--- src/rtl/sb_pkg.sv ---
// Shared types for the store buffer: size encodings, default depth and the queued entry layout.
// Coalescing of same-word stores is enabled by defining STORE_BUF_COALESCE_EN.
package sb_pkg;

    localparam int SB_DEPTH_DEF = 4;

    typedef enum logic [1:0] {
        SZ_BYTE = 2'd0,
        SZ_HALF = 2'd1,
        SZ_WORD = 2'd2
    } sb_size_e;

    typedef struct packed {
        logic [29:0] addr;
        logic [3:0]  be;
        logic [31:0] data;
        logic [31:0] pc;
    } sb_entry_t;

    // Byte-wise overlay of a new lane-aligned store onto older entry data
    function automatic logic [31:0] sb_merge(input logic [31:0] old_data,
                                             input logic [31:0] new_data,
                                             input logic [3:0]  new_be);
        logic [31:0] res;
        for (int b = 0; b < 4; b++) begin
            res[b*8 +: 8] = new_be[b] ? new_data[b*8 +: 8] : old_data[b*8 +: 8];
        end
        return res;
    endfunction

endpackage

--- src/rtl/sb_lane_align.sv ---
// Combinational store lane alignment: size + low address bits -> byte enables and replicated data.
module sb_lane_align
    import sb_pkg::*;
(
    input  logic [1:0]  size_i,
    input  logic [1:0]  addr_lo_i,
    input  logic [31:0] data_i,
    output logic [3:0]  be_o,
    output logic [31:0] data_o
);

    // Misaligned halves/words drop the offending low address bits; unknown size acts as a word
    always_comb begin
        be_o   = 4'h0;
        data_o = 32'h0;
        case (size_i)
            SZ_BYTE: begin
                be_o   = 4'b0001 << addr_lo_i;
                data_o = {4{data_i[7:0]}};
            end
            SZ_HALF: begin
                be_o   = addr_lo_i[1] ? 4'b1100 : 4'b0011;
                data_o = {2{data_i[15:0]}};
            end
            default: begin
                be_o   = 4'hF;
                data_o = data_i;
            end
        endcase
    end

endmodule

--- src/rtl/store_buffer.sv ---
// FIFO write-back store buffer with load/store word-conflict detection.
// Define STORE_BUF_COALESCE_EN to merge a store into the youngest entry on a word match.
module store_buffer
    import sb_pkg::*;
#(
    parameter int DEPTH = SB_DEPTH_DEF
) (
    input  logic        clk,
    input  logic        reset,
    input  logic        st_valid,
    output logic        st_ready,
    input  logic [1:0]  st_size,
    input  logic [31:0] st_addr,
    input  logic [31:0] st_data,
    input  logic [31:0] st_pc,
    input  logic        ld_valid,
    input  logic [31:0] ld_addr,
    output logic        ld_conflict,
    output logic        dm_valid,
    input  logic        dm_ready,
    output logic [31:0] dm_addr,
    output logic [3:0]  dm_be,
    output logic [31:0] dm_wdata,
    output logic [31:0] dm_pc,
    output logic        empty
);

    localparam int PW = $clog2(DEPTH);
    localparam int CW = PW + 1;

    sb_entry_t        ent_q [DEPTH];
    logic [DEPTH-1:0] vld_q;
    logic [PW-1:0]    head_q, head_d;
    logic [PW-1:0]    tail_q, tail_d;
    logic [CW-1:0]    cnt_q, cnt_d;

    logic        full_s, drain_s, enq_s, alloc_s, coal_s;
    logic [3:0]  al_be_s;
    logic [31:0] al_data_s;
    sb_entry_t   new_ent_s;
    logic        unused_s;

    assign unused_s = ^ld_addr[1:0];

    sb_lane_align u_align (
        .size_i    (st_size),
        .addr_lo_i (st_addr[1:0]),
        .data_i    (st_data),
        .be_o      (al_be_s),
        .data_o    (al_data_s)
    );

    assign new_ent_s = '{addr: st_addr[31:2], be: al_be_s, data: al_data_s, pc: st_pc};
    assign full_s    = (cnt_q == CW'(DEPTH));
    assign dm_valid  = (cnt_q != {CW{1'b0}});
    assign empty     = ~dm_valid;
    assign drain_s   = dm_valid & dm_ready;

`ifdef STORE_BUF_COALESCE_EN
    logic [PW-1:0] young_s;
    assign young_s = tail_q - PW'(1);

    // Merge only into the youngest live entry, never into a head that leaves this cycle
    always_comb begin
        coal_s = st_valid & vld_q[young_s] & (ent_q[young_s].addr == st_addr[31:2])
                 & ~(drain_s & (young_s == head_q));
    end
`else
    assign coal_s = 1'b0;
`endif

    assign st_ready = ~full_s | coal_s;
    assign enq_s    = st_valid & st_ready;
    assign alloc_s  = enq_s & ~coal_s;

    // Pointer and occupancy next-state
    always_comb begin
        head_d = drain_s ? head_q + PW'(1) : head_q;
        tail_d = alloc_s ? tail_q + PW'(1) : tail_q;
        case ({alloc_s, drain_s})
            2'b10:   cnt_d = cnt_q + CW'(1);
            2'b01:   cnt_d = cnt_q - CW'(1);
            default: cnt_d = cnt_q;
        endcase
    end

    // Entry storage, valid bits and pointers
    always_ff @(posedge clk) begin
        if (reset) begin
            head_q <= {PW{1'b0}};
            tail_q <= {PW{1'b0}};
            cnt_q  <= {CW{1'b0}};
            vld_q  <= {DEPTH{1'b0}};
            for (int i = 0; i < DEPTH; i++) begin
                ent_q[i] <= '0;
            end
        end else begin
            head_q <= head_d;
            tail_q <= tail_d;
            cnt_q  <= cnt_d;
            if (drain_s) begin
                vld_q[head_q] <= 1'b0;
            end
            if (alloc_s) begin
                vld_q[tail_q] <= 1'b1;
                ent_q[tail_q] <= new_ent_s;
            end
`ifdef STORE_BUF_COALESCE_EN
            if (enq_s && coal_s) begin
                ent_q[young_s].be   <= ent_q[young_s].be | al_be_s;
                ent_q[young_s].data <= sb_merge(ent_q[young_s].data, al_data_s, al_be_s);
                ent_q[young_s].pc   <= st_pc;
            end
`endif
        end
    end

    // Head presentation; zeros while nothing is pending
    always_comb begin
        if (dm_valid) begin
            dm_addr  = {ent_q[head_q].addr, 2'b00};
            dm_be    = ent_q[head_q].be;
            dm_wdata = ent_q[head_q].data;
            dm_pc    = ent_q[head_q].pc;
        end else begin
            dm_addr  = 32'h0;
            dm_be    = 4'h0;
            dm_wdata = 32'h0;
            dm_pc    = 32'h0;
        end
    end

    // Same-word hazard against every pending entry; the incoming store is not considered
    always_comb begin
        ld_conflict = 1'b0;
        for (int i = 0; i < DEPTH; i++) begin
            ld_conflict = ld_conflict | (ld_valid & vld_q[i] & (ent_q[i].addr == ld_addr[31:2]));
        end
    end

endmodule

--- config.mk ---
export PLATFORM = ihp-sg13g2
export DESIGN_NAME = store_buffer
export DESIGN_NICKNAME = d
export VERILOG_FILES = /design/src/rtl/sb_pkg.sv /design/src/rtl/sb_lane_align.sv /design/src/rtl/store_buffer.sv
export SDC_FILE = /design/constraint.sdc
export NUM_CORES = 1
export LEC_CHECK = 0
export BUFFER_PORTS_ARGS = -buffer_cell sg13g2_buf_2
export CAP_MARGIN = 20
export CORE_MARGIN = 35
export CORE_UTILIZATION = 30
export CTS_CLUSTER_DIAMETER = 80
export CTS_CLUSTER_SIZE = 5
export DETAILED_ROUTE_END_ITERATION = 10
export HOLD_SLACK_MARGIN = 0.08
export PLACE_DENSITY = 0.52
export SETUP_SLACK_MARGIN = 0.3
export SYNTH_ARGS = -nofsm -noshare
export SYNTH_HDL_FRONTEND = slang
export SYNTH_SLANG_ARGS = --single-unit
--- constraint.sdc ---
create_clock -name clk -period 1.7 [get_ports clk]
set_input_delay 0.255 -clock clk [delete_from_list [all_inputs] [get_ports clk]]
set_output_delay 0.255 -clock clk [all_outputs]
set_load 0.02 [all_outputs]
==> results of run 1 <==
what timing repair did:
| item | CTS | global route |
|---|---|---|
| hold endpoints to repair | 206 | 20 |
| hold buffers | 60 | 7 |
| pin swaps | 80 | 39 |
| setup endpoints to repair | 155 | 248 |
| resized for setup | 319 | 66 |
| setup buffers | 34 | 10 |
placed cells by master, fill, tap and decap left out, types with 15 or more instances in the layout:
| cell type | n |
|---|---|
| sg13g2_a21oi_1 | 307 |
| sg13g2_and2_1 | 83 |
| sg13g2_and2_2 | 15 |
| sg13g2_buf_1 | 190 |
| sg13g2_buf_16 | 165 |
| sg13g2_buf_2 | 203 |
| sg13g2_buf_4 | 25 |
| sg13g2_buf_8 | 136 |
| sg13g2_dfrbpq_1 | 390 |
| sg13g2_dfrbpq_2 | 15 |
| sg13g2_dlygate4sd3_1 | 67 |
| sg13g2_mux2_1 | 16 |
| sg13g2_mux4_1 | 98 |
| sg13g2_nand2_1 | 490 |
| sg13g2_nand2_2 | 33 |
| sg13g2_nand3_1 | 202 |
| sg13g2_nand4_1 | 22 |
| sg13g2_o21ai_1 | 119 |
| sg13g2_tiehi | 405 |
| sg13g2_xnor2_1 | 84 |
| sg13g2_xor2_1 | 40 |
final cells by class:
cell class	instances	area (um2)	share of cell area [%]
Sequential cell	405	19900	35.7
Multi-Input combinational cell	1573	17300	31.1
Timing Repair Buffer	671	10200	18.3
Clock buffer	115	5170	9.31
Tie cell	407	2950	5.32
Inverter	10	61.7	0.111
Clock inverter	3	18.1	0.0326
where the power goes:
| group | switching, mW | internal (mW) | total, mW |
|---|---|---|---|
| Sequential | 0.162 | 13.4 | 13.6 |
| Combinational | 2.42 | 3.81 | 6.23 |
| Clock | 3.79 | 9.70 | 13.5 |
| Total | 6.37 | 26.9 | 33.3 |
tightest hold or removal path: stages:
cell and delay (ns):
sg13g2_buf_2 0.08, sg13g2_nand2_1 0.04, sg13g2_a21oi_1 0.05
layer usage:
layer / vias to the layer above / global-route usage, % / share of wire [%] / wire length, um
Metal3: 312 / 11.7 / 44 / 48000
Metal4: 2 / 0.0239 / 2.1 / 2340
Metal5: - / 0 / 0.013 / 14
Metal2: 8774 / 18.1 / 54 / 58700
Metal1: 9542 / - / - / -
kinds of logic after synthesis:
family | count (synthesis) | synth area share (%)
AND/OR/NAND/NOR | 904 | 18.5
AO/OA/AOI/OAI | 431 | 9.76
buffers and inverters | 254 | 8.05
other | 2 | 0.0360
flip-flops | 405 | 49.2
multiplexers | 114 | 9.98
XOR/XNOR | 124 | 4.46
registers in the layout (all words and copies together) (netlist names), named ones only:
name and flops:
ent_q 392, vld_q 4, cnt_q 3, head_q 2, tail_q 2
worst max path at each step:
stage / startpoint / to / slack [ns] / depth (start not counted)
after CTS: ent_q[1][75] / ld_conflict / -0.13 / 8
after global placement: ld_addr[9] / ld_conflict / 0.08 / 8
after floorplan: ld_addr[31] / ld_conflict / 0.48 / 6
after detailed placement: ld_addr[30] / ld_conflict / 0.09 / 7
final: ent_q[0][93] / ld_conflict / -0.07 / 6
after global routing: ent_q[1][90] / ld_conflict / -0.21 / 7
==> results, run 1 <==
- Across every metal layer, demand over resource in global routing totals 7.28%.
- In this run the clock root is driven by a sg13g2_buf_16.
- After synthesis the cells add up to 40300 um2.
- The die covers 191000 um2.
- The max-fanout violation count was 1.
- The total number of nets in the final design is 3303.
- Setup repair after global routing could not meet its margin everywhere.
- Clock latency on the worst-skew pair, taken at its later pin, is 0.36 ns.
- Dividing the detail-routed wire length by the instance count gives 34.3 um.
- The critical path startpoint category is a register.
- Setup violations remaining at the end of the flow were counted as 1.
- The synthesized instance count is 2234.
- The initial antenna violation count was 1.
- The initial utilization of the core area, before any placement, comes to 30.3%.
- The kind of end point of the critical path is a primary output.
- The signed area change from the synthesized netlist to the final layout is 37.8%.
- The worst min-delay path class is in -> reg.
- The gate family responsible for the most delay along the worst path is simple AND/OR/NAND/NOR gates.
- Counting tap cells, the placed design contains a total of 2955 instances.
- The worst hold path passes through 3 cells.
- The global route total overflow is 0.
- The tool flagged a number of max-cap violations equal to 0.
- In this design, the critical path's most frequently occurring cell is sg13g2_nand4_1.
- The post-route clock period utilization is 104%.
- The required time at the endpoint of the critical path is 1.44 ns.
- The dominant register cell in the synthesized netlist is sg13g2_dfrbpq_1.
- In this run the horizontal extent of the chip is 437 um.
- The launch instance of the worst register-to-register path is cnt_q[0].
- Once layout is complete, the utilization of the core stands at 41.8%.
- After clock tree synthesis, the clock-pin slew on the worst setup and hold paths is 0.02 ns.
- The number of cell instances on the worst register-to-register path is 11.
- The vertical die dimension is 437 um.
- Summed over all failing endpoints, the final setup total negative slack is -0.0656 ns.
- The TritonCTS clock tree is built.
- The buffering stage count on the worst path with inverters included is 1.
- The wire length of the first global-routing pass is 157 mm.
- The endpoint with the worst hold slack is ent_q[1][9].
- The maximum fanout along the worst path is 3.
- Summing over every cut layer, the via total after detailed routing is 18.6k.
- The via count of the first global-routing pass is 19.4k.
- The number of design rule violations left after detail routing is 0.
- The final reports fail on fanout limit, setup timing.
- Timing analysis after detailed placement gives a worst setup slack of 0.0917 ns.
- Sequential elements use 49.2% of the synthesized area.
- For the pin with the worst max-slew slack, the measured transition is 0.430 ns.
- Once detail routing completed, the nets flagged for antenna violations numbered 0.
- The antenna diode count is 0.
- The hold violation count in the final report came to 0.
- The count of cells in the finished layout, fillers not included, comes to 3184.
- The path type of the worst setup path is reg -> out.
- The max-slew headroom at the worst pin is 82.8%.
- 239 I/O pins were placed.
- Counting I/O delays and the setup requirement, the final critical path takes 1.77 ns.
- The synthesized netlist contains 34 unique library cells.
- The well tap count is 0.
- The final worst hold slack is 0.134 ns.
- The detailed-placement wirelength estimate is 85.3 mm.
- By area the synthesized netlist is led by sg13g2_dfrbpq_1 49%, sg13g2_mux4_1 9.3%, sg13g2_nand2_1 8.8%.
- The area of the core is 133000 um2.
- The register-to-register setup slack is 0.35 ns.
- The max-slew violation count is 0.
- Across the VDD grid, the largest voltage drop is 11.3 mV.
- In the routed layout, each cell is associated on average with a via count of 5.85.
- The worst hold path begins at st_pc[9].
- The first detailed-routing pass ran for 5 iterations.
- The number of sinks handled by clock tree synthesis is 405.
- The deepest level of the CTS H-tree is 4.
- Counting along the longest clock path gives a buffer depth of 3.
- Data on the critical path arrives at its endpoint at 1.51 ns.
- The final weighted congestion of routability-driven global placement is 0.521.
- The critical path goes through xnor2_1 > nand4_1 > nor4_2 > nand4_1 > nand4_1 > buf_2.
- The maximum number of pins on one net before global-route repair is 17.
- Across the routed clock network, the largest skew measured is 0.0262 ns.
- The Yosys warning count is 1.
- The most frequently used cell type in the post-synthesis netlist is sg13g2_nand2_1.
- Timing would allow up to 566 MHz.
- Once routing completed, OpenROAD measured the worst setup slack at -0.0656 ns.
- The fraction of synthesized cell area taken by the top area cell type is 49.2%.
- sg13g2_dfrbpq_1 takes more of the synthesized area than any other cell.
- The number of port buffers is 234.
- The layout cell share with drive strength beyond 1 is 19.3%.
- Once layout is done, the placed cells without fillers occupy 55600 um2.
- The average instance area after synthesis is 18.0 um2.
- The critical register-to-register path endpoint is ent_q[2][41].
- The leakage power is 5290 nW.
- In the synthesized netlist, the cells that appear most often are 491 x sg13g2_nand2_1, 405 x sg13g2_dfrbpq_1, 307 x sg13g2_a21oi_1.
- After floorplanning, the core was divided into 96 placement rows.
- The initial DRC count is 944.
- After detailed routing, the total wire length is 109 mm.
- The CTS buffer count is 100.
- Dividing total power by cell area gives a power density of 599 nW/um2.
- The post-place instance area is 45000 um2.
- The flow ran to the end, but the final reports show violations.
- The largest single stage delay on the critical path is 0.21 ns.
- The sum of internal, switching and leakage power is 33.3 mW.
- The count of fill cells added during filler insertion is 7961.
- The number of synthesized register bits is 405.
- The cell at the slowest stage of the critical path is sg13g2_dfrbpq_1.
Note: power is estimated with default switching activity, not from simulation.
==> run 2, diff against run 1 <==
- BUFFER_PORTS_ARGS: -buffer_cell sg13g2_buf_2 -> not set
- DONT_BUFFER_PORTS: not set -> 1
- PLACE_DENSITY: 0.52 -> 0.49
==> results, run 2 (synthesized netlist as in run 1, its figures left out) <==
- Setup repair after global routing could not meet its margin everywhere.
- The worst path uses 102% of the clock period.
- Setup slack on the critical path of the routed design comes to -0.0333 ns.
- During placement, the flow inserted port buffers numbering 0.
- The tree is rooted in a sg13g2_buf_16.
- The floorplan step set the die height to 437 um.
- The final weighted congestion of routability-driven global placement is 0.505.
- Derived from the worst setup path, the maximum achievable clock frequency is 577 MHz.
- The clock-pin transition on the worst setup and hold timing paths is 0.02 ns.
- Dividing the detail-routed wire length by the instance count gives 37.4 um.
- In the final layout, the registers with the most flip-flops are ent_q: 392 flops, vld_q: 4 flops, cnt_q: 3 flops.
- The worst-case IR drop observed on VDD is 10.6 mV.
- After the first detailed-routing iteration, the DRC count stood at 705.
- The max-fanout violation count is 1.
- The power density over the cells is 620 nW/um2.
- Total power for the finished layout comes to 33.1 mW.
- In this run, placement finished with an instance count of 2640.
- The max-slew violation count is 0.
- The number of vias per cell after detailed routing is 6.03.
- From left edge to right edge, the die measures 437 um.
- In this run the worst hold path is classified as in -> reg.
- The number of sinks handled by clock tree synthesis is 405.
- Subtracting the final worst setup slack from the clock period gives 1.73 ns.
- Entering global routing, the biggest net connects 304 pins.
- The number of design rule violations left after detail routing is 0.
- The die footprint is 191000 um2.
- The count of nets left with antenna violations once routing finished came out at 0.
- Timing analysis after detailed placement gives a worst setup slack of -0.0176 ns.
- The max capacitance violation total is 0.
- The path type of the worst setup path is reg -> out.
- The worst setup path is launched from a register.
- The worst setup path is captured at a primary output.
- In this run the most used layer during global routing was Metal2.
- The global route total overflow is 0.
- The arrival time at the worst endpoint is 1.48 ns.
- The pre-antenna-repair detailed-routing pass consisted of 5 iterations.
- The design received a total of 0 well taps at floorplan.
- In the layout the commonest cells are 488 x sg13g2_nand2_1, 405 x sg13g2_tiehi, 395 x sg13g2_dfrbpq_1.
- The post-route standard cell area excluding fillers is 53300 um2.
- The register ranked first by flip-flop count is ent_q.
- The initial core utilization is 30.3%.
- The checks that failed: fanout limit, setup timing.
- The cell at the slowest stage of the critical path is sg13g2_dfrbpq_1.
- For this run, global-route usage on Metal3 was measured as 11.9%.
- The via count of the first global-routing pass came to 18.5k.
- The antenna diode count is 0.
- The critical path goes through xnor2_1 > nand4_1 > nor4_2 > nand4_1 > nand4_1.
- The most common cell after layout, fill and taps aside is sg13g2_nand2_1.
- The initial antenna violation count was 1.
- The layout cell share with drive strength beyond 1 is 18.0%.
- Counting the buffers created by CTS gives 100.
- The actual transition at the worst max-transition pin is 0.518 ns.
- The Metal4 usage is 0.0718%.
- The clock tree skew after final layout is 0.0168 ns.
- TritonCTS built the clock tree.
- Of all nets on the critical path, the largest fanout is 3.
- The final setup TNS is -0.0333 ns.
- In this design, the critical path's most frequently occurring cell is sg13g2_nand4_1.
- The initialized floorplan defines 96 standard-cell rows.
- The first global-routing pass estimated 156 mm of wire.
- The global-route track usage on Metal2 is 17.8%.
- The critical path's largest stage delay is 0.21 ns.
- After floorplanning, the core was sized to cover 133000 um2.
- Summing all placed instances gives a cell area of 42300 um2.
- The signed area change from the synthesized netlist to the final layout is 32.3%.
- The final cell utilization of the core is 40.1%.
- 239 I/O pins were placed.
- The flip-flop count of the largest register, all copies and words added is 392.
- The final worst hold slack is 0.0442 ns.
- The required time at the endpoint of the critical path is 1.44 ns.
- For this block, the via count after detailed routing is 17.7k.
- In the final design database the tool counted 3047 nets.
- The flow ran to the end, but the final reports show violations.
- The clock tree synthesis step divided the H-tree into 4 levels.
- The hold violation count in the final report is 0.
- The final layout contains routed wiring with a total length of 110 mm.
- In this run the static leakage power is 5400 nW.
- The largest buffer count on any clock path is 3.
- The overall track demand over capacity in global routing is 7.30%.
- Once detailed placement completed, the half-perimeter wirelength came to 81.6 mm.
- The number of endpoints failing setup at the final stage is 1.
- The max-slew headroom at the worst pin is 79.4%.
- The number of non-filler instances in the completed layout is 2929.
- For the worst-skew pair, the clock arrives at the later sink with an insertion delay of 0.35 ns.
-- run 2: what timing repair did --
action,in CTS,in global routing
hold endpoints to repair,292,1
pin swaps,86,63
setup endpoints to repair,349,448
setup buffers,45,44
gates resized for setup,317,174
hold buffers,80,1
-- run 2: power breakdown --
part	switching, mW	internal, mW	total [mW]
Sequential	0.164	13.4	13.6
Combinational	2.26	3.74	5.99
Clock	3.85	9.66	13.5
Total	6.27	26.8	33.1
-- run 2: final cells by class --
type                            count  area [um2]
Clock buffer                      114        5150
Multi-Input combinational cell   1573       17500
Fill cell                        8034       79600
Timing Repair Buffer              415        7830
Clock inverter                      5        30.8
Tie cell                          407        2950
Sequential cell                   405       19900
Inverter                           10        61.7
-- run 2: path summary, 6_finish.rpt --
| kind | endpoint | slack, ns | start | depth (start not counted) |
|---|---|---|---|---|
| worst max-delay path | ld_conflict | -0.03 | ent_q[2][89] | 5 |
| worst min-delay path | ent_q[1][38] | 0.04 | reset | 1 |
| worst max register to register | ent_q[0][63] | 0.37 | cnt_q[0] | 10 |
| worst min register to register | ent_q[1][59] | 0.28 | ent_q[1][59] | 2 |
-- run 2: critical path: cells and delay by family, from the launching register on --
kind | cells | cell delay (ns)
and+or+nand+nor | 4 | 0.71
DFF | 1 | 0.21
xor gates and xnor gates | 1 | 0.20
-- run 2: per-layer routing --
metal | part of all wire, % | wire (um)
Metal4 | 1.7 | 1880
Metal5 | 0.039 | 43
Metal2 | 54 | 59000
Metal3 | 44 | 48600
==> run 3, diff against run 2 <==
- CORE_UTILIZATION: 30 -> 60
- PLACE_DENSITY: 0.49 -> 0.84
==> results, run 3 (synthesized netlist as in run 1, its figures left out) <==
- The flow ran to the end, but the final reports show violations.
- The final reports fail on hold timing, fanout limit, setup timing.
- In the layout the commonest cells are 490 x sg13g2_nand2_1, 405 x sg13g2_tiehi, 392 x sg13g2_dfrbpq_1.
- Before CTS, the worst setup slack after placement is 0.0277 ns.
- Clock tree synthesis found a total of 405 sinks.
- The worst pin sits at a relative slew slack of 77.9%.
- The final weighted congestion of routability-driven global placement is 0.574.
- Summing all non-filler instances in the final layout gives an area of 52600 um2.
- For the worst-skew pair, the clock arrives at the later sink with an insertion delay of 0.41 ns.
- The clock tree skew after final layout is 0.00925 ns.
- No sink is reached through more buffers than the 3 on the longest clock path.
- For this design the total switching power over the nets is 6.44 mW.
- The clock-pin transition on the worst setup and hold timing paths is 0.02 ns.
- Along the worst path, the maximum fanout reaches 3.
- The hold violation count in the final report is 11.
- The register ranked first by flip-flop count is ent_q.
- The top-level port count is 239.
- The count of fill cells added during filler insertion is 2114.
- The signed area change from the synthesized netlist to the final layout is 30.4%.
- The number of iterations in the first detailed-routing pass is 5.
- The max capacitance violation total is 0.
- Once routing completed, OpenROAD measured the worst setup slack at -0.237 ns.
- The antenna violation net count after detailed routing is 0.
- The number of non-filler instances in the completed layout is 2943.
- The area of the core is 65600 um2.
- Entering global routing, the biggest net connects 304 pins.
- The wire length reported by the detailed router is 117 mm.
- The flip-flop count of the largest register, all copies and words added is 392.
- For this design the ratio of total power to cell area is 633 nW/um2.
- The maximum achievable frequency is 516 MHz.
- The critical path launch point is ent_q[2][78].
- The largest registers in the layout are ent_q: 392 flops, vld_q: 4 flops, cnt_q: 3 flops.
- IR analysis of the VDD net gives a maximum drop of 25.3 mV.
- The CTS buffer count is 99.
- The die is 329 um tall.
- In the final design database the tool counted 3053 nets.
- The worst path in the final design needs a cycle of 1.94 ns, including I/O delays and setup.
- The well tap count is 0.
- Summing over every cut layer, the via total after detailed routing is 20.7k.
- Net switching is 19.4% of the power.
- The initial core utilization is 61.4%.
- For this run the aggregate overflow at the end of global routing stands at 0.
- TritonCTS built the clock tree.
- The worst setup path is launched from a register.
- The number of endpoints failing setup at the final stage is 1.
- Summed over all cells, the static leakage comes to 1360 nW.
- The part of the total power dissipated in combinational logic is 18.7%.
- After detailed placement, the design holds a cell count of 2636.
- The clock network burns 40.5% of the power.
- Dividing the final minimum period by the clock period gives 114%.
- The overall track demand over capacity in global routing is 12.8%.
- The initial antenna violation count was 1.
- The via count of the first global-routing pass is 19.2k.
- The die footprint is 108000 um2.
- Detailed placement ended at an HPWL of 71.7 mm.
- The max-fanout violation count is 1.
- The post-place instance area is 42200 um2.
- The layout cell share with drive strength beyond 1 is 16.4%.
- Data on the critical path arrives at its endpoint at 1.68 ns.
- The final worst hold slack is -0.0519 ns.
- The worst hold path belongs to the class in -> reg.
- The worst hold path begins at reset.
- The number of design rule violations left after detail routing is 0.
- The internal power consumption is 26.8 mW.
- The max-slew violation count is 0.
- In this run, the number of DRC markers left after iteration 0 of detailed routing was 2016.
- Of the total power, registers draw 40.9%.
- STA puts the critical path data required time at 1.44 ns.
- The worst register-to-register path begins at cnt_q[0].
- In this run the tool buffered the top-level ports with 0 buffer cells.
- The first global-routing pass estimated 159 mm of wire.
- The kind of end point of the critical path is a primary output.
- The actual transition at the worst max-transition pin is 0.554 ns.
- The width of the die is 329 um.
- The path type of the worst setup path is reg -> out.
- The H-tree generated during clock tree synthesis spans 4 levels.
- The clock root buffer master is sg13g2_buf_8.
- The post-detailed-route wirelength per cell is 39.6 um.
- Dividing the detail-routed via count by the number of cells gives 7.03.
- Row generation in the floorplan step produced 67 rows.
- Setup repair after global routing could not meet its margin everywhere.
- The library cell used most frequently in the layout, excluding fill and tap cells, is sg13g2_nand2_1.
## run 3: per-layer routing
metal / routed length [um] / vias to the layer above / global-route usage, %
Metal1: - / 9058 / -
Metal2: 56700 / 9975 / 32.8
Metal3: 46700 / 1613 / 18.7
Metal4: 12600 / 57 / 1.25
Metal5: 703 / - / 0.171
## run 3: path summary, 6_finish.rpt
check | slack (ns) | cells after the start | end
min reg2reg | 0.29 | 2 | ent_q[1][44]
max reg2reg | 0.30 | 8 | ent_q[0][69]
min | -0.05 | 1 | ent_q[0][48]
max | -0.24 | 5 | ld_conflict
## run 3: through the flow
step / total power, mW / setup TNS [ns] / hold slack (ns) / utilization, %
3_5_place_dp: 17.1 / 0 / 0.278 / 64.3
2_1_floorplan: 16.5 / 0 / 0.262 / -
6_report: 33.3 / -0.237 / -0.0519 / 80.1
5_1_grt: 33.9 / -0.326 / 0.0188 / 80.0
3_3_place_gp: 17.1 / -1.16 / 0.271 / 64.3
4_1_cts: 32.1 / -0.0237 / 0.0811 / 77.9
## run 3: layout make-up
type                            count  area (um2)  share of cell area [%]
Multi-Input combinational cell   1573       17500                    33.2
Inverter                           10        61.7                   0.117
Timing Repair Buffer              422        7030                    13.4
Sequential cell                   405       19900                    37.8
Clock buffer                      114        5130                    9.75
Tie cell                          407        2950                    5.62
Antenna cell                       10        54.4                   0.104
Clock inverter                      2        10.9                  0.0207
## run 3: timing repair
| item | CTS | global route |
|---|---|---|
| cloned | 0 | 0 |
| endpoints found under the hold margin | 312 | 1 |
| endpoints found under the setup margin | 295 | 421 |
| gates resized for setup | 291 | 134 |
| pin swaps | 96 | 39 |
| setup buffers | 53 | 41 |
| hold buffers | 85 | 1 |
## run 3: power by group through the flow
stage	sequential, mW	clock [mW]	combinational, mW
6_report	13.6	13.5	6.21
5_1_grt	13.6	13.8	6.45
3_5_place_dp	13.7	0	3.49
2_1_floorplan	13.6	0	2.94
4_1_cts	13.6	13.3	5.19
3_3_place_gp	13.6	0	3.44
## run 3: worst max-delay path, stage by stage (launching register included)
cell	delay [ns]
sg13g2_dfrbpq_1	0.20
sg13g2_xnor2_1	0.21
sg13g2_nand4_1	0.31
sg13g2_nor4_2	0.25
sg13g2_nand4_1	0.13
sg13g2_nand4_1	0.17
